**config.mk**
```make
export PLATFORM = ihp-sg13g2
export DESIGN_NAME = tnn_neuron_scheduler_flat
export DESIGN_NICKNAME = d
export VERILOG_FILES = /design/src/rtl/tnn_sched_pkg.sv /design/src/rtl/tnn_sched_if.sv /design/src/rtl/tnn_sched_pipe.sv /design/src/rtl/tnn_neuron_scheduler.sv /design/src/flat_wrapper.sv
export SDC_FILE = /design/constraint.sdc
export NUM_CORES = 1
export LEC_CHECK = 0
export ABC_AREA = 0
export BUFFER_PORTS_ARGS = -buffer_cell sg13g2_buf_2
export CAP_MARGIN = 20
export CORE_MARGIN = 25
export CORE_UTILIZATION = 55
export DETAILED_ROUTE_END_ITERATION = 12
export GPL_TIMING_DRIVEN = 0
export PLACE_DENSITY = 0.83
export RECOVER_POWER = 50
export SETUP_SLACK_MARGIN = 0.4
export SKIP_CTS_REPAIR_TIMING = 1
export SLEW_MARGIN = 20
export SYNTH_ARGS = -nofsm -noshare
export SYNTH_HDL_FRONTEND = slang
export SYNTH_HIERARCHICAL = 1
export SYNTH_SLANG_ARGS = --single-unit
```
**constraint.sdc**
```tcl
create_clock -name clk -period 3.63 [get_ports clk]
set_clock_uncertainty 0.1 [all_clocks]
set_input_delay 0.726 -clock clk [delete_from_list [all_inputs] [get_ports clk]]
set_output_delay 0.726 -clock clk [all_outputs]
set_load 0.01 [all_outputs]
```
**src/rtl/tnn_sched_pkg.sv**
```systemverilog
// Shared types and helpers for the TNN neuron scheduler: FSM state encoding,
// default operand geometry and width helpers used by the top, the pipe and the bus.
package tnn_sched_pkg;

    typedef enum logic [1:0] {
        ST_IDLE  = 2'd0,
        ST_RUN   = 2'd1,
        ST_DRAIN = 2'd2,
        ST_HOLD  = 2'd3
    } sched_state_e;

    localparam int IN_W_DEF  = 3;
    localparam int N_OPS_DEF = 6;

    // Width of the packed operand bus (operand a in the LSBs, last operand in the MSBs).
    function automatic int op_bus_w(input int n_ops, input int in_w);
        return n_ops * in_w;
    endfunction

    // Index width able to count 0..n-1; never narrower than one bit.
    function automatic int idx_w(input int n);
        return (n > 1) ? $clog2(n) : 1;
    endfunction

endpackage

```
**src/rtl/tnn_sched_if.sv**
```systemverilog
// Scheduler bus: run control, feature-memory read port, neuron core port and
// the downstream result handshake. master = scheduler side, slave = environment.
interface tnn_sched_if #(
    parameter int N_NEURONS = 8,
    parameter int IN_W      = tnn_sched_pkg::IN_W_DEF,
    parameter int N_OPS     = tnn_sched_pkg::N_OPS_DEF,
    parameter int ADDR_W    = 8
);
    import tnn_sched_pkg::*;

    localparam int OP_W = op_bus_w(N_OPS, IN_W);

    // run control
    logic                  start;
    logic                  abort;
    logic [ADDR_W-1:0]     base_addr;
    logic                  busy;
    // feature memory read port
    logic                  mem_rd;
    logic [ADDR_W-1:0]     mem_addr;
    logic [OP_W-1:0]       mem_rdata;
    // neuron core port
    logic [OP_W-1:0]       nrn_operands;
    logic                  nrn_out;
    // downstream result handshake
    logic [N_NEURONS-1:0]  result;
    logic                  result_valid;
    logic                  result_ready;

    modport master (
        input  start, abort, base_addr, mem_rdata, nrn_out, result_ready,
        output busy, mem_rd, mem_addr, nrn_operands, result, result_valid
    );

    modport slave (
        output start, abort, base_addr, mem_rdata, nrn_out, result_ready,
        input  busy, mem_rd, mem_addr, nrn_operands, result, result_valid
    );

endinterface

```
**src/rtl/tnn_sched_pipe.sv**
```systemverilog
// Operand pipeline for the scheduler: tracks an issued read, registers the
// returned operand set for the neuron core, then writes the neuron decision into
// the result word at wr_idx. Flush drops anything in flight but keeps result.
module tnn_sched_pipe
    import tnn_sched_pkg::*;
#(
    parameter int N_NEURONS = 8,
    parameter int OP_W      = 18
) (
    input  logic                 clk,
    input  logic                 rst_n,
    input  logic                 clr_i,       // run accepted: zero result and write index
    input  logic                 flush_i,     // cancel: drop in-flight valid bits
    input  logic                 rd_issue_i,  // memory read strobe active this cycle
    input  logic [OP_W-1:0]      rdata_i,     // memory data, one cycle after the strobe
    input  logic                 nrn_out_i,   // neuron decision for operands_o
    output logic [OP_W-1:0]      operands_o,
    output logic [N_NEURONS-1:0] result_o,
    output logic                 last_wr_o    // final operand set is written this cycle
);

    localparam int IDX_W = idx_w(N_NEURONS);
    localparam logic [IDX_W-1:0] LAST_IDX = IDX_W'(N_NEURONS - 1);

    logic                 rd_pend_q, rd_pend_d;
    logic                 op_vld_q,  op_vld_d;
    logic [OP_W-1:0]      op_q,      op_d;
    logic [IDX_W-1:0]     wr_idx_q,  wr_idx_d;
    logic [N_NEURONS-1:0] result_q,  result_d;

    // Next-state of the read-pending, operand and decision-write stages.
    always_comb begin
        rd_pend_d = rd_pend_q;
        op_vld_d  = op_vld_q;
        op_d      = op_q;
        wr_idx_d  = wr_idx_q;
        result_d  = result_q;
        if (flush_i) begin
            rd_pend_d = 1'b0;
            op_vld_d  = 1'b0;
        end else if (clr_i) begin
            rd_pend_d = 1'b0;
            op_vld_d  = 1'b0;
            wr_idx_d  = '0;
            result_d  = '0;
        end else begin
            rd_pend_d = rd_issue_i;
            op_vld_d  = rd_pend_q;
            if (rd_pend_q) begin
                op_d = rdata_i;
            end else begin
                op_d = op_q;
            end
            if (op_vld_q) begin
                result_d[wr_idx_q] = nrn_out_i;
                wr_idx_d           = wr_idx_q + IDX_W'(1);
            end else begin
                wr_idx_d = wr_idx_q;
            end
        end
    end

    // Pipeline registers; the operand register doubles as the neuron input.
    always_ff @(posedge clk or negedge rst_n) begin
        if (!rst_n) begin
            rd_pend_q <= 1'b0;
            op_vld_q  <= 1'b0;
            op_q      <= '0;
            wr_idx_q  <= '0;
            result_q  <= '0;
        end else begin
            rd_pend_q <= rd_pend_d;
            op_vld_q  <= op_vld_d;
            op_q      <= op_d;
            wr_idx_q  <= wr_idx_d;
            result_q  <= result_d;
        end
    end

    // Completion flag for the FSM: the last decision lands at this edge.
    always_comb begin
        if (op_vld_q && !flush_i && !clr_i && (wr_idx_q == LAST_IDX)) begin
            last_wr_o = 1'b1;
        end else begin
            last_wr_o = 1'b0;
        end
    end

    assign operands_o = op_q;
    assign result_o   = result_q;

endmodule

```
**src/rtl/tnn_neuron_scheduler.sv**
```systemverilog
// Time-multiplexing sequencer for one TNN neuron core: streams N operand sets
// from feature memory through the neuron, one per cycle, packs the decisions into
// a result word and offers it downstream with valid/ready.
module tnn_neuron_scheduler
    import tnn_sched_pkg::*;
#(
    parameter int N_NEURONS = 8,
    parameter int IN_W      = IN_W_DEF,
    parameter int N_OPS     = N_OPS_DEF,
    parameter int ADDR_W    = 8
) (
    input  logic       clk,
    input  logic       rst_n,
    tnn_sched_if.master bus
);

    localparam int OP_W  = op_bus_w(N_OPS, IN_W);
    localparam int IDX_W = idx_w(N_NEURONS);
    localparam logic [IDX_W-1:0] LAST_IDX = IDX_W'(N_NEURONS - 1);

    sched_state_e         state_q, state_d;
    logic [ADDR_W-1:0]    base_q, base_d;
    logic [IDX_W-1:0]     rd_idx_q, rd_idx_d;
    logic                 mem_rd_q, mem_rd_d;
    logic [ADDR_W-1:0]    mem_addr_q, mem_addr_d;
    logic                 busy_q, busy_d;
    logic                 result_valid_q, result_valid_d;

    logic                 accept_s;
    logic                 flush_s;
    logic                 last_wr_s;
    logic [OP_W-1:0]      operands_s;
    logic [N_NEURONS-1:0] result_s;

    // FSM next state, read sequencing and registered status outputs.
    always_comb begin
        state_d    = state_q;
        base_d     = base_q;
        rd_idx_d   = rd_idx_q;
        mem_rd_d   = 1'b0;
        mem_addr_d = mem_addr_q;
        accept_s   = 1'b0;
        flush_s    = 1'b0;
        if (bus.abort) begin
            state_d = ST_IDLE;
            flush_s = 1'b1;
        end else begin
            case (state_q)
                ST_IDLE: begin
                    if (bus.start) begin
                        accept_s   = 1'b1;
                        base_d     = bus.base_addr;
                        rd_idx_d   = '0;
                        mem_rd_d   = 1'b1;
                        mem_addr_d = bus.base_addr;
                        state_d    = ST_RUN;
                    end else begin
                        state_d = ST_IDLE;
                    end
                end
                ST_RUN: begin
                    if (rd_idx_q == LAST_IDX) begin
                        mem_rd_d = 1'b0;
                        state_d  = ST_DRAIN;
                    end else begin
                        rd_idx_d   = rd_idx_q + IDX_W'(1);
                        mem_rd_d   = 1'b1;
                        // Address wraps modulo 2^ADDR_W by construction.
                        mem_addr_d = base_q + ADDR_W'(rd_idx_q + IDX_W'(1));
                        state_d    = ST_RUN;
                    end
                end
                ST_DRAIN: begin
                    if (last_wr_s) begin
                        state_d = ST_HOLD;
                    end else begin
                        state_d = ST_DRAIN;
                    end
                end
                ST_HOLD: begin
                    // start is deliberately ignored here, even alongside ready.
                    if (result_valid_q && bus.result_ready) begin
                        state_d = ST_IDLE;
                    end else begin
                        state_d = ST_HOLD;
                    end
                end
                default: begin
                    state_d = ST_IDLE;
                end
            endcase
        end
        busy_d         = (state_d != ST_IDLE);
        result_valid_d = (state_d == ST_HOLD);
    end

    // State and output registers; outputs return to zero asynchronously on reset.
    always_ff @(posedge clk or negedge rst_n) begin
        if (!rst_n) begin
            state_q        <= ST_IDLE;
            base_q         <= '0;
            rd_idx_q       <= '0;
            mem_rd_q       <= 1'b0;
            mem_addr_q     <= '0;
            busy_q         <= 1'b0;
            result_valid_q <= 1'b0;
        end else begin
            state_q        <= state_d;
            base_q         <= base_d;
            rd_idx_q       <= rd_idx_d;
            mem_rd_q       <= mem_rd_d;
            mem_addr_q     <= mem_addr_d;
            busy_q         <= busy_d;
            result_valid_q <= result_valid_d;
        end
    end

    tnn_sched_pipe #(
        .N_NEURONS (N_NEURONS),
        .OP_W      (OP_W)
    ) u_pipe (
        .clk        (clk),
        .rst_n      (rst_n),
        .clr_i      (accept_s),
        .flush_i    (flush_s),
        .rd_issue_i (mem_rd_q),
        .rdata_i    (bus.mem_rdata),
        .nrn_out_i  (bus.nrn_out),
        .operands_o (operands_s),
        .result_o   (result_s),
        .last_wr_o  (last_wr_s)
    );

    assign bus.mem_rd       = mem_rd_q;
    assign bus.mem_addr     = mem_addr_q;
    assign bus.busy         = busy_q;
    assign bus.result_valid = result_valid_q;
    assign bus.nrn_operands = operands_s;
    assign bus.result       = result_s;

endmodule

```
**src/flat_wrapper.sv**
```systemverilog
// flat-port wrapper written by rule: the top's interface ports become plain ports
module tnn_neuron_scheduler_flat import tnn_sched_pkg::*;
#(
    parameter int N_NEURONS = 8,
    parameter int IN_W      = IN_W_DEF,
    parameter int N_OPS     = N_OPS_DEF,
    parameter int ADDR_W    = 8
)
  (clk, rst_n, bus_start, bus_abort, bus_base_addr, bus_mem_rdata, bus_nrn_out, bus_result_ready, bus_busy, bus_mem_rd, bus_mem_addr, bus_nrn_operands, bus_result, bus_result_valid);
  tnn_sched_if #(.N_NEURONS(N_NEURONS), .IN_W(IN_W), .N_OPS(N_OPS), .ADDR_W(ADDR_W)) bus_i ();
  input  logic clk;
  input  logic rst_n;
  input wire logic [$bits(bus_i.start)-1:0] bus_start;
  input wire logic [$bits(bus_i.abort)-1:0] bus_abort;
  input wire logic [$bits(bus_i.base_addr)-1:0] bus_base_addr;
  input wire logic [$bits(bus_i.mem_rdata)-1:0] bus_mem_rdata;
  input wire logic [$bits(bus_i.nrn_out)-1:0] bus_nrn_out;
  input wire logic [$bits(bus_i.result_ready)-1:0] bus_result_ready;
  output wire logic [$bits(bus_i.busy)-1:0] bus_busy;
  output wire logic [$bits(bus_i.mem_rd)-1:0] bus_mem_rd;
  output wire logic [$bits(bus_i.mem_addr)-1:0] bus_mem_addr;
  output wire logic [$bits(bus_i.nrn_operands)-1:0] bus_nrn_operands;
  output wire logic [$bits(bus_i.result)-1:0] bus_result;
  output wire logic [$bits(bus_i.result_valid)-1:0] bus_result_valid;
  assign bus_i.start = bus_start;
  assign bus_i.abort = bus_abort;
  assign bus_i.base_addr = bus_base_addr;
  assign bus_i.mem_rdata = bus_mem_rdata;
  assign bus_i.nrn_out = bus_nrn_out;
  assign bus_i.result_ready = bus_result_ready;
  assign bus_busy = bus_i.busy;
  assign bus_mem_rd = bus_i.mem_rd;
  assign bus_mem_addr = bus_i.mem_addr;
  assign bus_nrn_operands = bus_i.nrn_operands;
  assign bus_result = bus_i.result;
  assign bus_result_valid = bus_i.result_valid;
  tnn_neuron_scheduler #(.N_NEURONS(N_NEURONS), .IN_W(IN_W), .N_OPS(N_OPS), .ADDR_W(ADDR_W)) u_core (.clk(clk), .rst_n(rst_n), .bus(bus_i));
endmodule
```
## After elaboration in Yosys (flattened, before gate mapping)

Cells that the tools add are included.

- Input port bits: 32
- Logic and storage cells: 75
- Register bits: 55

- Add/sub/neg operators: 4
- Muxes and demuxes: 31
- Equal/unequal tests: 8
- Reductions and logical operators: 15
- Bitwise logic cells: 3
- $lt $le $gt $ge: 2

Operators with widths:

| operator | count |
|---|---|
| 2-to-1 mux 8 bit | 4 |
| one-hot mux 8 bit (2 select lines) | 1 |
| 2-to-1 mux 1 bit | 14 |
| 2-to-1 mux 3 bit | 4 |
| adder 8 bit | 1 |
| bitwise mux 8 bit | 1 |
| one-hot mux 2 bit (4 select lines) | 1 |
| adder 3 x 1 -> 3 bit (second input constant) | 2 |
| equality test 2 bit (second input constant) | 3 |
| equality test 3 bit (second input constant) | 2 |
| 2-to-1 mux 2 bit | 3 |
| one-hot mux 3 bit (2 select lines) | 1 |
| AND reduction 3 bit | 2 |
| nonzero test 2 bit | 3 |
| logical AND 1 bit | 5 |
| adder 3 x 1 -> 4 bit (second input constant) | 1 |
| < comparator 3 x 4 -> 1 bit (second input constant) | 1 |
| inequality test 2 bit (second input constant) | 2 |
| AND reduction 4 bit | 1 |
| demux 1 bit (select 3 bit) | 1 |
| >= comparator 3 x 1 -> 1 bit (second input constant) | 1 |
| NOT 1 bit | 3 |
| equality test 2 x 1 -> 1 bit (second input constant) | 1 |
| logical NOT 1 bit | 2 |
| other kinds (3) | 3 |

## Logic depth before layout (Yosys ltp)

Gate-level depths: netlist (run 1).

- Depth after elaboration: 11
- Mapped depth: 10

## Cells and area by module

Netlist (run 1), hierarchy kept.

Modules (own cells, without submodules):

| module | cells an instance | instances | area each (um^2) |
|---|---|---|---|
| tnn_sched_pipe | 126 | 1 | 2,621.8 |
| tnn_neuron_scheduler | 116 | 1 | 2,160.8 |

## Worst setup path after synthesis (run 1)

OpenSTA, ideal clock, no wires.

- Kind: input -> register
- Start point: input bus_start
- End point: register u_core.busy_q (netlist: u_core/bus.busy)
- Data arrival time: 1,787 ps
- Stages: 10
- Slack: 1,620 ps
- Cell sequence: inv_1 > nor4_2 > buf_8 > nor2_2 > buf_1 > and4_1 > nor2_1 > o21ai_1 > a21oi_1 > nand2b_1

- Cells in the longest elaborated chain, start to end: 11

Ends and longest elaborated chain:

| what | RTL line | RTL |
|---|---|---|
| start, declared | flat_wrapper.sv:13 | `input wire logic [$bits(bus_i.start)-1:0] bus_start;` |
| 2-to-1 mux 1 bit | tnn_neuron_scheduler.sv:50 | `if (bus.start) begin` |
| 2-to-1 mux 1 bit | tnn_neuron_scheduler.sv:48 | `case (state_q)` |
| 2-to-1 mux 1 bit | tnn_neuron_scheduler.sv:44 | `if (bus.abort) begin` |
| named net u_core.accept_s | tnn_neuron_scheduler.sv:29 | `logic accept_s;` |
| logical NOT 1 bit | tnn_sched_pipe.sv:82 | `if (op_vld_q && !flush_i && !clr_i && (wr_idx_q == LAST_IDX)) begin` |
| logical AND 1 bit (2 in series) | tnn_sched_pipe.sv:82 |  |
| 2-to-1 mux 1 bit | tnn_sched_pipe.sv:82 |  |
| named net u_core.last_wr_s | tnn_neuron_scheduler.sv:31 | `logic last_wr_s;` |
| 2-to-1 mux 1 bit | tnn_neuron_scheduler.sv:74 | `if (last_wr_s) begin` |
| one-hot mux 2 bit (4 select lines) | tnn_neuron_scheduler.sv:48 |  |
| 2-to-1 mux 2 bit | tnn_neuron_scheduler.sv:44 |  |
| nonzero test 2 bit | tnn_neuron_scheduler.sv:93 | `busy_d = (state_d != ST_IDLE);` |
| named net u_core.busy_d | tnn_neuron_scheduler.sv:26 | `logic busy_q, busy_d;` |
| end signal, assigned | tnn_neuron_scheduler.sv:113 | `busy_q <= busy_d;` |
| end, declared | tnn_neuron_scheduler.sv:26 |  |

The timed path passes the listed nets, and every way through them passes these cells.
A chain may end at the register's enable or synchronous reset.

## Final worst setup path (run 1)

- Start point: input bus_abort
- End point: register u_core.u_pipe.op_q[0] (netlist: u_core/u_pipe/operands_o[0])

- Cells in the longest elaborated chain, start to end: 3

Ends and longest elaborated chain:

| what | RTL line | RTL |
|---|---|---|
| start, declared | flat_wrapper.sv:14 | `input wire logic [$bits(bus_i.abort)-1:0] bus_abort;` |
| 2-to-1 mux 1 bit | tnn_neuron_scheduler.sv:44 |  |
| named net u_core.accept_s | tnn_neuron_scheduler.sv:29 |  |
| NOT 1 bit (no source line) | n/a |  |
| AND reduction 3 bit (no source line) | n/a |  |
| end signal, assigned | tnn_sched_pipe.sv:74 | `op_q <= op_d;` |
| end, declared | tnn_sched_pipe.sv:27 | `logic [OP_W-1:0] op_q, op_d;` |

The timed path passes the listed nets, and every way through them passes these cells.

==> results of run 1 <==
[cell families (layout without fill, tap and decap cells)]
| kind of cell | Yosys count | in the layout | synth area share [%] |
|---|---|---|---|
| AO/OA/AOI/OAI | 41 | 41 | 8.27 |
| XOR/XNOR | 6 | 6 | 1.82 |
| buffers and inverters | 21 | 124 | 4.40 |
| flip-flops | 55 | 55 | 56.3 |
| multiplexers | 27 | 27 | 10.2 |
| AND/OR/NAND/NOR | 92 | 92 | 18.9 |
[registers in the layout (all words and copies together) (netlist names)]
register                  cells
u_core/u_pipe/operands_o     18
u_core/base_q                 8
u_core/bus.mem_addr           8
u_core/u_pipe/result_o        8
u_core/rd_idx_q               3
u_core/u_pipe/wr_idx_q        3
u_core/state_q                2
u_core/bus.busy               1
u_core/bus.mem_rd             1
u_core/bus.result_valid       1
u_core/u_pipe/op_vld_q        1
u_core/u_pipe/rd_pend_q       1
[Yosys cell counts, drive strengths merged]
| cell | n |
|---|---|
| dfrbpq | 55 |
| mux2 | 27 |
| o21ai | 21 |
| nand3 | 17 |
| buf | 12 |
| nand2 | 12 |
| a21oi | 11 |
| nand4 | 11 |
| nor2 | 10 |
| inv | 9 |
| nand2b | 9 |
| nand3b | 8 |
| and2 | 6 |
| nor2b | 6 |
| a22oi | 5 |
| nor3 | 5 |
| a21o | 4 |
| and4 | 3 |
| xnor2 | 3 |
| xor2 | 3 |
| or2 | 2 |
| or4 | 2 |
| nor4 | 1 |
[per-stage QoR]
step | utilization (%) | power, mW | instances
floorplan | - | 1.30 | 242
global placement | 64.2 | 1.45 | 310
detailed placement | 66.4 | 1.48 | 335
CTS | 68.0 | 1.70 | 345
global route | 67.4 | 1.76 | 345
finish | 67.4 | 1.67 | 345
[layout make-up]
class	instances	area share (%)
buffer	12	2.75
clock buffer	9	2.31
clock inverter	1	0.0961
inverter	9	0.961
multi-input combinational	166	33.0
sequential	55	47.6
timing repair buffer	93	13.3
[routing by layer]
| layer | routed length (microns) | GRT usage [%] |
|---|---|---|
| Metal5 | 5 | 0 |
| Metal4 | 359 | 0 |
| Metal3 | 3960 | 9.62 |
| Metal2 | 5670 | 19.1 |
[power breakdown]
| part | switching, mW | total, mW | internal (mW) |
|---|---|---|---|
| logic | 0.200 | 0.389 | 0.188 |
| clock network | 0.125 | 0.218 | 0.0923 |
| registers | 0.0641 | 1.07 | 1.00 |
[worst max-delay path, delay by kind of cell]
kind | cells | cell delay (ns)
multiplexers | 1 | 0.21
buffers and inverters | 8 | 1.23
AND/OR/NAND/NOR | 3 | 0.60
[how the worst max path moves through the flow]
stage                     depth (start not counted)       from  slack [ns]                                      end
after floorplan                                  10  bus_start        1.62                u_core/bus.busy$_DFF_PN0_
after global placement                           10  bus_abort        1.23                u_core/bus.busy$_DFF_PN0_
after detailed placement                         12  bus_abort        0.64  u_core/u_pipe/operands_o[0]$_DFFE_PN0P_
after CTS                                        12  bus_abort        0.90  u_core/u_pipe/operands_o[0]$_DFFE_PN0P_
after global routing                             12  bus_abort        0.75  u_core/u_pipe/operands_o[5]$_DFFE_PN0P_
final                                            12  bus_abort        0.89  u_core/u_pipe/operands_o[0]$_DFFE_PN0P_
==> impl.org, run 1 <==
** Clock network
- Clock latency on the worst-skew pair :: between 0.2 and 0.25 ns
- H-tree depth :: 3
- Number of clock sinks :: 55
- TritonCTS built the clock tree.
- Clock tree root driver cell :: sg13g2_buf_4
- After clock tree synthesis, the clock-pin slew on the worst setup and hold paths is roughly 0.050 ns.
- Clock tree synthesis inserted a total of 9 buffers.
- The longest clock path from root to sink contains 2 buffers.

** STA
- Static timing analysis puts the maximum clock frequency at 365 MHz.
- Portion of the clock cycle consumed by the worst path in the final layout :: around 75%
- Setup violations remaining at the end of the flow were counted as 0.
- The final count of hold timing violations is 0.
- Number of max-slew violations in the final report :: 0
- Setup slack on the critical path of the routed design comes to roughly 0.9 ns.
- Adding up every negative setup slack in the final design gives 0 ns.
- The number of max-fanout violations in the final report came to 0.
- Worst Hold Slack :: about 0.18 ns
- The worst pin sits at a relative slew slack of about four fifths.
- Unrepaired setup endpoints after global routing :: false
- Subtracting the final worst setup slack from the clock period gives about 2.7 ns.
- At the pin with the least slew margin, the transition time is roughly 0.52 ns.

** Synth
- In this run, synthesis produced a sequential element count of between 50 and 60.
- Synthesis instantiated 29 different standard cells from the library.
- Total standard cell area after synthesis :: roughly 4800 sq um
- Net count after synthesis :: about 270
- Cell count after synthesis :: 242
- Top cell type's share of synthesized area :: between 50 and 60%
- Biggest area contributors in the synthesized netlist :: sg13g2_dfrbpq_1, sg13g2_mux2_1, sg13g2_o21ai_1
- The largest total area in the synthesized netlist belongs to sg13g2_dfrbpq_1.
- Total of warnings raised by yosys :: 5
- Proportion of synthesized chip area in sequential cells :: a little under three fifths
- A synthesized cell averages just under 20 sq um.

** Final layout
- After filler insertion, the fill cell instance count of the layout stands at 417.
- In the final layout, the share of cells above drive strength 1 is between 15 and 20%.
- For this run, the post-layout net count is roughly 380.
- Leaving out fill and tap cells, the most frequent cell in the layout is sg13g2_buf_1.
- Across the whole layout, storage elements account for ~2700 sq um.
- The library cells used most frequently in the layout, excluding fill and tap cells, are sg13g2_buf_1, sg13g2_dfrbpq_1, sg13g2_buf_2.
- Number of antenna cells inserted :: 0
- In the final layout, the multi-input gates occupy about 1900 sq um.
- Compared with the post-synthesis result, the final layout area differs by 18.4%.
- Summed area of non-filler cells in the final layout :: approximately 5700 sq um

** Route
- Number of remaining DRC errors :: 0
- Routed wirelength normalized by instance count :: 29.0 microns
- First DRT Iteration DRCs :: 215
- Once detail routing completed, the nets flagged for antenna violations numbered 0.
- Detailed routing inserted a total of 2,188 vias.
- Total wire length :: about 10 mm
- Length of the first detailed-routing pass in iterations :: 4
- Dividing the detail-routed via count by the number of cells gives roughly 6.3.

** Critical path
- The worst register-to-register path has a setup slack of 1.40 ns.
- Worst Reg2Reg Path Length in Cells :: 10
- For the worst setup path, the data required time is 3.65 ns.
- Largest stage delay, worst path :: 0.48 ns
- In this run the worst path has a maximum fanout of 8.
- In this run the critical register-to-register path is launched from u_core/state_q[1]$_DFF_PN0_.
- Crit Path Class :: primary input to flip-flop
- Kind of start point of the critical path :: primary input
- For this design, the slowest cell found on the critical path is sg13g2_nor4_2.
- Walking the worst path, the cells encountered are buf_1 -> buf_1 -> nor4_2 -> buf_8 -> buf_1 -> nor2_2 -> nand2_2 -> buf_8 -> buf_1 -> buf_8 -> buf_1 -> mux2_1.
- Dominant cell type by count on the critical path :: sg13g2_buf_1
- STA classifies the critical path endpoint as a flip-flop.
- Data arrival time of the critical path :: approximately 2.8 ns
- Reg-to-Reg End :: u_core/u_pipe/operands_o[0]$_DFFE_PN0P_

** Placement
- Once placement finished, the instance area stood at roughly 5600 sq um.
- Placer Congestion :: ~0.5
- The count of buffers added on input and output ports is a little under 70.
- Worst-case setup slack after placement :: 0.637 ns
- The HPWL after detailed placement is 7.85 mm.

** GRT
- The total overflow left after global routing is 0.
- Global routing consumed, over all layers together, 6.90% of the routing resources.
- The initial antenna violation count was 0.
- Entering global routing, the biggest net connects 9 pins.
- The first global-routing pass estimated between 15 and 20 mm of wire.
- The via count of the first global-routing pass is between 2,000 and 2,500.

** Worst hold path
- End point of the worst hold path :: u_core/u_pipe/rd_pend_q$_DFF_PN0_
- The worst hold path begins at u_core/bus.mem_rd$_DFF_PN0_.
- Path type of the worst min-delay path :: flip-flop to flip-flop
- Counting instances, the worst hold path has a depth of 1.

** Die
- Core footprint :: ~8400 sq um
- The die is approximately 140 microns wide.
- The flow inserted 0 tap cells.
- Top-level I/O count :: between 60 and 70
- The floorplan has 24 rows.
- Area of the die :: 20,500 sq um
- Die outline height :: about 140 microns
- Initial Utilization :: approximately 57%

** Outcome
- The flow ran to the end, and the final reports show no timing, DRC or antenna violations.

** Job
- # Max-Cap Violations :: 0

** Power and ir drop
- Maximum ir drop on the vdd rail :: 0.00187 V
- In this run the power density over the cells is between 200 and 300 nW/um^2.
- Summed over all cells, the static leakage comes to 203 nW.
Note: power is estimated with default switching activity, not from simulation.
==> inputs of run 2 (changes only) <==
- CORE_UTILIZATION: 55 -> 49
- PLACE_DENSITY: 0.83 -> 0.78
- clock period: 3.63 -> 2.46 ns (I/O delays scaled with it)
==> run 2 against run 1 <==
Net effect: worst setup slack got worse by 0.48 ns; largest power group unchanged; non-clock buffer count increased by 1; critical path type unchanged; power increased by 48%; global-route usage decreased by 0.50 points; utilization decreased by 5.5 points; cell count increased by 0.29%; final area increased by 1.1%; sequential share of layout area decreased by 0.51 points.
==> impl.org, run 2 (synthesized netlist as in run 1, its figures left out) <==
** Critical path
- Type of destination of the critical path :: flip-flop
- Required time at the worst-slack endpoint :: 2.48 ns (-1.17 ns)
- Largest stage delay, worst path :: 0.22 ns (-0.26 ns)
- In this run the worst setup path begins at bus_abort.
- The startpoint identified for the worst register-to-register timing path is u_core/state_q[1]$_DFF_PN0_.
- Dominant delay contributor by cell family on the critical path :: buffers and inverters
- The critical path arrival was 2.08 ns (-0.68 ns).
- The slowest stage of the critical path is the sg13g2_nor4_1 cell.
- The largest fanout on the critical path is 8 (unchanged).
- Ordered cell list for the critical path :: buf_2 -> buf_2 -> nor4_1 -> buf_8 -> buf_8 -> buf_4 -> buf_8 -> nor2_2 -> buf_1 -> buf_2 -> and4_1 -> nor2_1 -> o21ai_1 -> a21oi_2 -> nand2b_1
- Slack of the worst reg-to-reg path :: 0.62 ns (-0.78 ns)
- Reg-to-Reg End :: u_core/bus.busy$_DFF_PN0_
- Kind of start point of the critical path :: primary input
- The worst setup path is of the primary input to flip-flop kind.
- Worst Reg2Reg Path Length in Cells :: 13 (+3)
- Buffers plus inverters on the worst setup path :: 8 (unchanged)

** GRT
- The maximum number of pins on one net before global-route repair was 9 (unchanged).
- The via count of the first global-routing pass was 2,252 (+2.2%).
- First-pass GRT wire length :: 15.6 mm (+1.7%)
- The total congestion overflow after global routing was 0 (unchanged).
- The global routing usage summed across all routing layers was 6.40% (-0.50 points).
- Initial antenna violation count :: 0 (unchanged)

** Final layout
- The layout cell share with drive strength beyond 1 was 20.8% (+2.3 points).
- The final net count came to 379 (+0.26%).
- From synthesis to final layout, the design area changed by 19.7%.
- The count of antenna diodes in the layout was 0 (unchanged).
- Most common cell after layout, fill and taps aside :: sg13g2_dfrbpq_1
- Most frequent cells in the layout :: sg13g2_dfrbpq_1, sg13g2_buf_1, sg13g2_buf_2
- Largest register FFs :: 18 (unchanged)

** Route
- Metal2 layer wirelength in the final routing :: 5.82 mm (+2.7%)
- The detailed-route vias per instance was 6.23 (-1.7%).
- Total Metal4 wirelength after detailed routing :: 189 microns (-47%)
- The total via count in the routed design was 2,156 (-1.5%).
- Length of the first detailed-routing pass in iterations :: 4 (unchanged)
- The detailed-route DRC error count came to 0 (unchanged).
- Routed Metal3 length :: 4.31 mm (+8.9%)
- Routed wirelength normalized by instance count :: 29.9 microns (+3.3%)
- Total wire length :: 10.3 mm (+3.6%)
- Number of nets with antenna violations after detailed routing :: 0 (unchanged)
- The count of routing violations after the opening detailed-route iteration came to 212 (-1.4%).

** STA
- The worst max-slew margin expressed relative to the limit came to 89.9% (+11 points).
- Worst Tran Pin Value :: 0.252 ns (-0.271 ns)
- The max-slew violation count came to 0 (unchanged).
- The smallest setup slack after layout is 0.408 ns (-0.484 ns).
- Static timing analysis puts the maximum clock frequency at roughly 500 MHz.
- Final-report setup violation count :: 0 (unchanged)
- The clock period could shrink to between 2 and 2.5 ns.
- Of the available clock period, the critical path in the final layout requires a little over four fifths.
- Unrepaired setup endpoints after global routing :: false
- Worst Hold Slack :: 0.194 ns (+0.0145 ns)
- The final count of hold timing violations came to 0 (unchanged).
- The number of max-fanout violations in the final report came to 0 (unchanged).

** Power and ir drop
- The cell internal power dissipation is 1.90 mW (+48%).
- The standby leakage power is 249 nW (+23%).
- The power per cell area is 433 nW/um^2 (+47%).
- Share of power burned in registers :: 63.4% (-0.3 points)
- Maximum ir drop on the vdd rail :: 0.00334 V (+79%)
- The part of the total power dissipated in the clock network is 12.9% (about the same).
- Design Power :: 2.48 mW (+48%)
- Combinational share of power :: 23.7% (+0.5 points)
- The reported net switching power is 583 uW (+49%).
- Switching part of the total :: 23.5% (+0.18 points)

** Placement
- Port buffer count :: 68 (unchanged)
- The final weighted congestion in routability-driven placement is 0.545 (+9.3%).
- The HPWL after detailed placement came to 8.06 mm (+2.7%).
- The worst slack after detailed placement is -0.657 ns (-1.29 ns).

** Clock network
- The number of levels the H-tree was split into came to 3 (unchanged).
- The tree is rooted in a sg13g2_buf_4.
- TritonCTS clock tree :: done
- The deepest clock path buffer count was 2 (unchanged).
- The number of sinks on the clock net was 55 (unchanged).
- The clock latency of the later-clocked register in the worst-skew pair came to 0.24 ns (about the same).
- Number of clock buffers inserted by TritonCTS :: 9 (unchanged)
- Clk slew on worst S/H paths :: 0.05 ns (about the same)

** Worst hold path
- Path type of the worst min-delay path :: flip-flop to flip-flop
- For hold timing, the worst endpoint is u_core/bus.mem_addr[1]$_DFFE_PN0P_.
- The startpoint identified for the worst hold timing path is u_core/bus.mem_addr[1]$_DFFE_PN0P_.
- Hold Path Depth :: 2 (+1)

** Die
- The number of primary I/O pins was 69 (unchanged).
- Initial Utilization :: 51.7% (-5.2 points)
- Site Rows :: 25 (+4.2%)
- The placeable core region came to 9250 sq um (+10%).
- Area of the die :: 22,100 sq um (+7.9%)
- The die span in y is 149 microns (+3.9%).
- # Taps :: 0 (unchanged)
- Horizontal extent of the die :: 149 microns (+3.9%)

** Outcome
- The flow ran to the end, and the final reports show no timing, DRC or antenna violations.

** Job
- The total of max-cap violations was 0 (unchanged).
[run 2: per-layer routing]
metal / vias up / global-route usage [%] / share of wire, %
Metal1: 1116 / - / -
Metal5: - / 0 / 0.22
Metal4: 2 / 0 / 1.8
Metal2: 996 / 16.7 / 56
Metal3: 42 / 9.70 / 42
[run 2: worst max path at each step]
stage,end,depth (start not counted),slack [ns]
after floorplan,u_core/bus.busy$_DFF_PN0_,10,0.68
after global placement,u_core/bus.busy$_DFF_PN0_,10,0.18
after detailed placement,u_core/u_pipe/operands_o[1]$_DFFE_PN0P_,13,-0.66
after CTS,u_core/u_pipe/operands_o[4]$_DFFE_PN0P_,13,-0.43
after global routing,u_core/bus.busy$_DFF_PN0_,15,0.32
final,u_core/bus.busy$_DFF_PN0_,15,0.41
[run 2: area by class of cell]
type                    count  area [sq um]
repair buffers             94           813
flip-flops and latches     55          2690
multi-input cells         166          1870
inverters                   9          54.4
clock inverters             1          5.44
clock buffers               9           131
fillers                   503          3530
plain buffers              12           156
[run 2: power groups by stage]
stage / clock [mW] / combinational (mW) / sequential, mW
floorplan: 0 / 0.322 / 1.60
global placement: 0 / 0.561 / 1.58
detailed placement: 0 / 0.600 / 1.59
CTS: 0.326 / 0.609 / 1.57
global route: 0.361 / 0.647 / 1.59
finish: 0.321 / 0.588 / 1.57
[run 2: per-stage QoR]
step	setup TNS, ns	cell area (sq um)	instances	utilization (%)
5_1_grt	0	5730	346	61.9
3_5_place_dp	-12.40	5570	333	60.2
4_1_cts	-5.13	5700	343	61.6
2_1_floorplan	0	4780	242	-
3_3_place_gp	0	5400	310	58.4
6_report	0	5730	346	61.9
[run 2: worst register-to-register path, stage by stage, from the launching register on]
cell,delay [ns]
sg13g2_dfrbpq_1,0.22
sg13g2_nor4_1,0.24
sg13g2_buf_8,0.15
sg13g2_buf_8,0.07
sg13g2_buf_4,0.12
sg13g2_buf_8,0.11
sg13g2_nor2_2,0.04
sg13g2_buf_1,0.11
sg13g2_buf_2,0.13
sg13g2_and4_1,0.12
sg13g2_nor2_1,0.07
sg13g2_o21ai_1,0.09
sg13g2_a21oi_2,0.10
sg13g2_nand2b_1,0.06
==> inputs of run 3 (changes only) <==
- clock period: 2.46 -> 1.7 ns (I/O delays scaled with it)
==> run 3 against run 2 <==
Net effect: register-to-register slack lost 0.35 ns; via count rose by 1.9%; wire length is 0.33% higher; power is 47% higher; cell count rose by 5.5%; clock-buffer cell count stayed put; clock power rose by 46%; first-iteration DRC count shrank 22%; final area up 8.6%; critical path type unchanged; critical endpoint is now u_core/u_pipe/result_o[5]$_DFFE_PN0P_; largest cell class unchanged.
==> impl.org, run 3 (synthesized netlist as in run 1, its figures left out) <==
** Power and ir drop
- The sequential cell fraction of total power came to 62.1% (-1.3 points).
- Net Sw Power :: 855 uW (+47%)
- The combinational fraction of design power came to 25.0% (+1.3 points).
- Maximum ir drop on the vdd rail :: 0.00489 V (+46%)
- Switching part of the total :: 23.4% (-0.071 points)
- The cell internal power dissipation is 2.80 mW (+47%).
- P per Cell Area :: 587 nW/um^2 (+36%)
- The part of the total power dissipated in the clock network is 12.8% (about the same).
- Static power due to leakage :: 236 nW (-5.2%)

** Critical path
- The cell that appears most often on the critical path is sg13g2_buf_8.
- Startpoint of the lowest-slack register-to-register path :: u_core/state_q[0]$_DFF_PN0_
- Crit Path Max Fanout :: 8 (unchanged)
- Cell at the slowest stage of the critical path :: sg13g2_nor4_2
- The worst setup path is launched from a primary input.
- Traced cell by cell, the critical path runs through buf_8 -> buf_8 -> nor4_2 -> buf_8 -> buf_16 -> buf_1 -> buf_16 -> buf_2 -> buf_8 -> nand2b_1 -> a21oi_1 -> nand3b_1.
- The highest cell delay on the worst timing path came to 0.18 ns (-0.04 ns).
- Slack of the worst reg-to-reg path :: 0.27 ns (-0.35 ns)
- Data arrival time of the critical path :: 1.47 ns (-0.61 ns)
- Worst Reg2Reg Path Length in Cells :: 11 (-2)
- The critical path is of the primary input to flip-flop type.
- The endpoint identified for the worst register-to-register timing path is u_core/bus.result_valid$_DFF_PN0_.
- Required time at the worst-slack endpoint :: 1.72 ns (-0.76 ns)
- In this design, the largest share of critical-path delay is due to buffers and inverters.
- Type of destination of the critical path :: flip-flop
- The count of buffering cells on the critical path with inverters included was 8 (unchanged).

** Route
- The detailed-route vias per instance is 6.02 (-3.4%).
- Routed wirelength normalized by instance count :: 28.4 microns (-4.9%)
- The number of iterations in the first detailed-routing pass was 4 (unchanged).
- Number of nets with antenna violations after detailed routing :: 0 (unchanged)
- Number of remaining DRC errors :: 0 (unchanged)
- Vias :: 2,198 (+1.9%)
- The final routed wirelength across all metal layers is 10.4 mm (+0.33%).
- First DRT Iteration DRCs :: 165 (-22%)

** Placement
- The count of buffers from port buffering is 68 (unchanged).
- The final weighted congestion in routability-driven placement came to 0.548 (+0.62%).
- The HPWL after detailed placement was 7.89 mm (-2.2%).

** GRT
- GRT Total Usage :: 6.16% (-0.23 points)
- The initial antenna violation count came to 0 (unchanged).
- Maximum number of pins on one net before global-route repair :: 9 (unchanged)
- The global-route wire length before repair was 14.9 mm (-4.2%).
- Congestion Overflow GR :: 0 (unchanged)
- The via count of the first global-routing pass is 2,194 (-2.6%).

** Final layout
- The final cell utilization of the core is 67.2% (+5.3 points).
- The layout cell share with drive strength beyond 1 came to 21.9% (+1.1 points).
- Growth of design area from synthesis to finish :: 30.0%
- Most common cell after layout, fill and taps aside :: sg13g2_buf_1
- In the layout the commonest cells are sg13g2_buf_1, sg13g2_dfrbpq_1, sg13g2_buf_2.
- The count of antenna diodes in the layout was 0 (unchanged).
- The number of flip-flops under the largest register name came to 18 (unchanged).
- The final net count was 398 (+5.0%).

** STA
- TNS Setup :: 0 ns (unchanged)
- Unrepaired setup endpoints after global routing :: true
- For this run, the top clock speed supported by timing is just under 700 MHz.
- Shortest period the worst path allows :: 1.45 ns
- Number of max-slew violations in the final report :: 0 (unchanged)
- Portion of the clock cycle consumed by the worst path in the final layout :: around 85%
- The final count of negative-setup-slack endpoints was 0 (unchanged).
- The final count of hold timing violations was 0 (unchanged).
- The final hold slack is 0.171 ns (-0.0227 ns).
- The number of max-fanout violations in the final report was 0 (unchanged).
- The worst max-slew margin expressed relative to the limit was 89.3% (-0.64 points).
- Worst Tran Pin Value :: 0.268 ns (+0.0160 ns)

** Clock network
- TritonCTS clock tree :: done
- Number of clock buffers inserted by TritonCTS :: 9 (unchanged)
- H-tree depth :: 3 (unchanged)
- Max Root-Sink Buffers :: 2 (unchanged)
- In this run the clock root is driven by a sg13g2_buf_4.
- The number of sinks on the clock net came to 55 (unchanged).
- The clock slew at the register clock pins of the worst setup and hold paths is 0.05 ns (about the same).
- The clock latency of the later-clocked register in the worst-skew pair was 0.24 ns (about the same).

** Die
- The overall die area is 22,100 sq um (unchanged).
- The number of well taps was 0 (unchanged).
- The number of primary I/O pins is 69 (unchanged).
- Site Rows :: 25 (unchanged)
- The die span in y came to 149 microns (unchanged).
- The floorplan die width came to 149 microns (unchanged).
- Initial Utilization :: 51.7% (unchanged)
- The placeable core region was 9250 sq um (unchanged).

** Worst hold path
- End point of the worst hold path :: u_core/u_pipe/rd_pend_q$_DFF_PN0_
- Path type of the worst min-delay path :: flip-flop to flip-flop
- The count of cells along the worst hold path was 1 (-1).
- Origin of the worst min-delay path :: u_core/bus.mem_rd$_DFF_PN0_

** Outcome
- The run finished with clean final reports.

** Job
- The total of max-cap violations was 0 (unchanged).
run 3: changes by cell type in the layout (fill, tap and decap cells not counted), sizes merged:
cell / change
buf: +19
run 3: area by class of cell:
cell class              instances  area (sq um)
multi-input cells             166          1900
inverters                       9          72.6
clock inverters                 1          5.44
fillers                       444          3040
repair buffers                113          1220
flip-flops and latches         55          2700
plain buffers                  12           196
clock buffers                   9           131
run 3: how the worst max path moves through the flow:
stage / end / start / cells after the start / slack [ns]
final: u_core/u_pipe/result_o[5]$_DFFE_PN0P_ / bus_abort / 12 / 0.25
after global routing: u_core/u_pipe/result_o[2]$_DFFE_PN0P_ / u_core/state_q[1]$_DFF_PN0_ / 10 / 0.19
after CTS: u_core/u_pipe/operands_o[0]$_DFFE_PN0P_ / bus_abort / 12 / -0.73
after detailed placement: u_core/u_pipe/operands_o[16]$_DFFE_PN0P_ / bus_abort / 12 / -0.99
after global placement: u_core/bus.busy$_DFF_PN0_ / bus_abort / 10 / -0.27
after floorplan: u_core/bus.busy$_DFF_PN0_ / bus_start / 10 / 0.15
run 3: power groups by stage:
| stage | registers [mW] | logic, mW | clock network, mW |
|---|---|---|---|
| after floorplan | 2.32 | 0.472 | 0 |
| after global placement | 2.29 | 0.821 | 0 |
| after detailed placement | 2.29 | 0.874 | 0 |
| after CTS | 2.27 | 0.881 | 0.479 |
| after global routing | 2.30 | 1.00 | 0.526 |
| final | 2.27 | 0.914 | 0.469 |
run 3: through the flow:
step	cell area (sq um)	power (mW)	setup WS [ns]	std cells
2_1_floorplan	4840	2.79	0.153	242
3_3_place_gp	5460	3.11	-0.268	310
3_5_place_dp	5630	3.17	-0.993	333
4_1_cts	5760	3.63	-0.731	343
5_1_grt	6220	3.83	0.185	365
6_report	6220	3.65	0.251	365
run 3: metal layers:
layer	global-route usage, %	up-vias	wire length, microns
Metal4	0	0	261
Metal2	16.0	1000	5690
Metal5	0	-	0
Metal3	9.41	43	4430
Metal1	-	1155	-
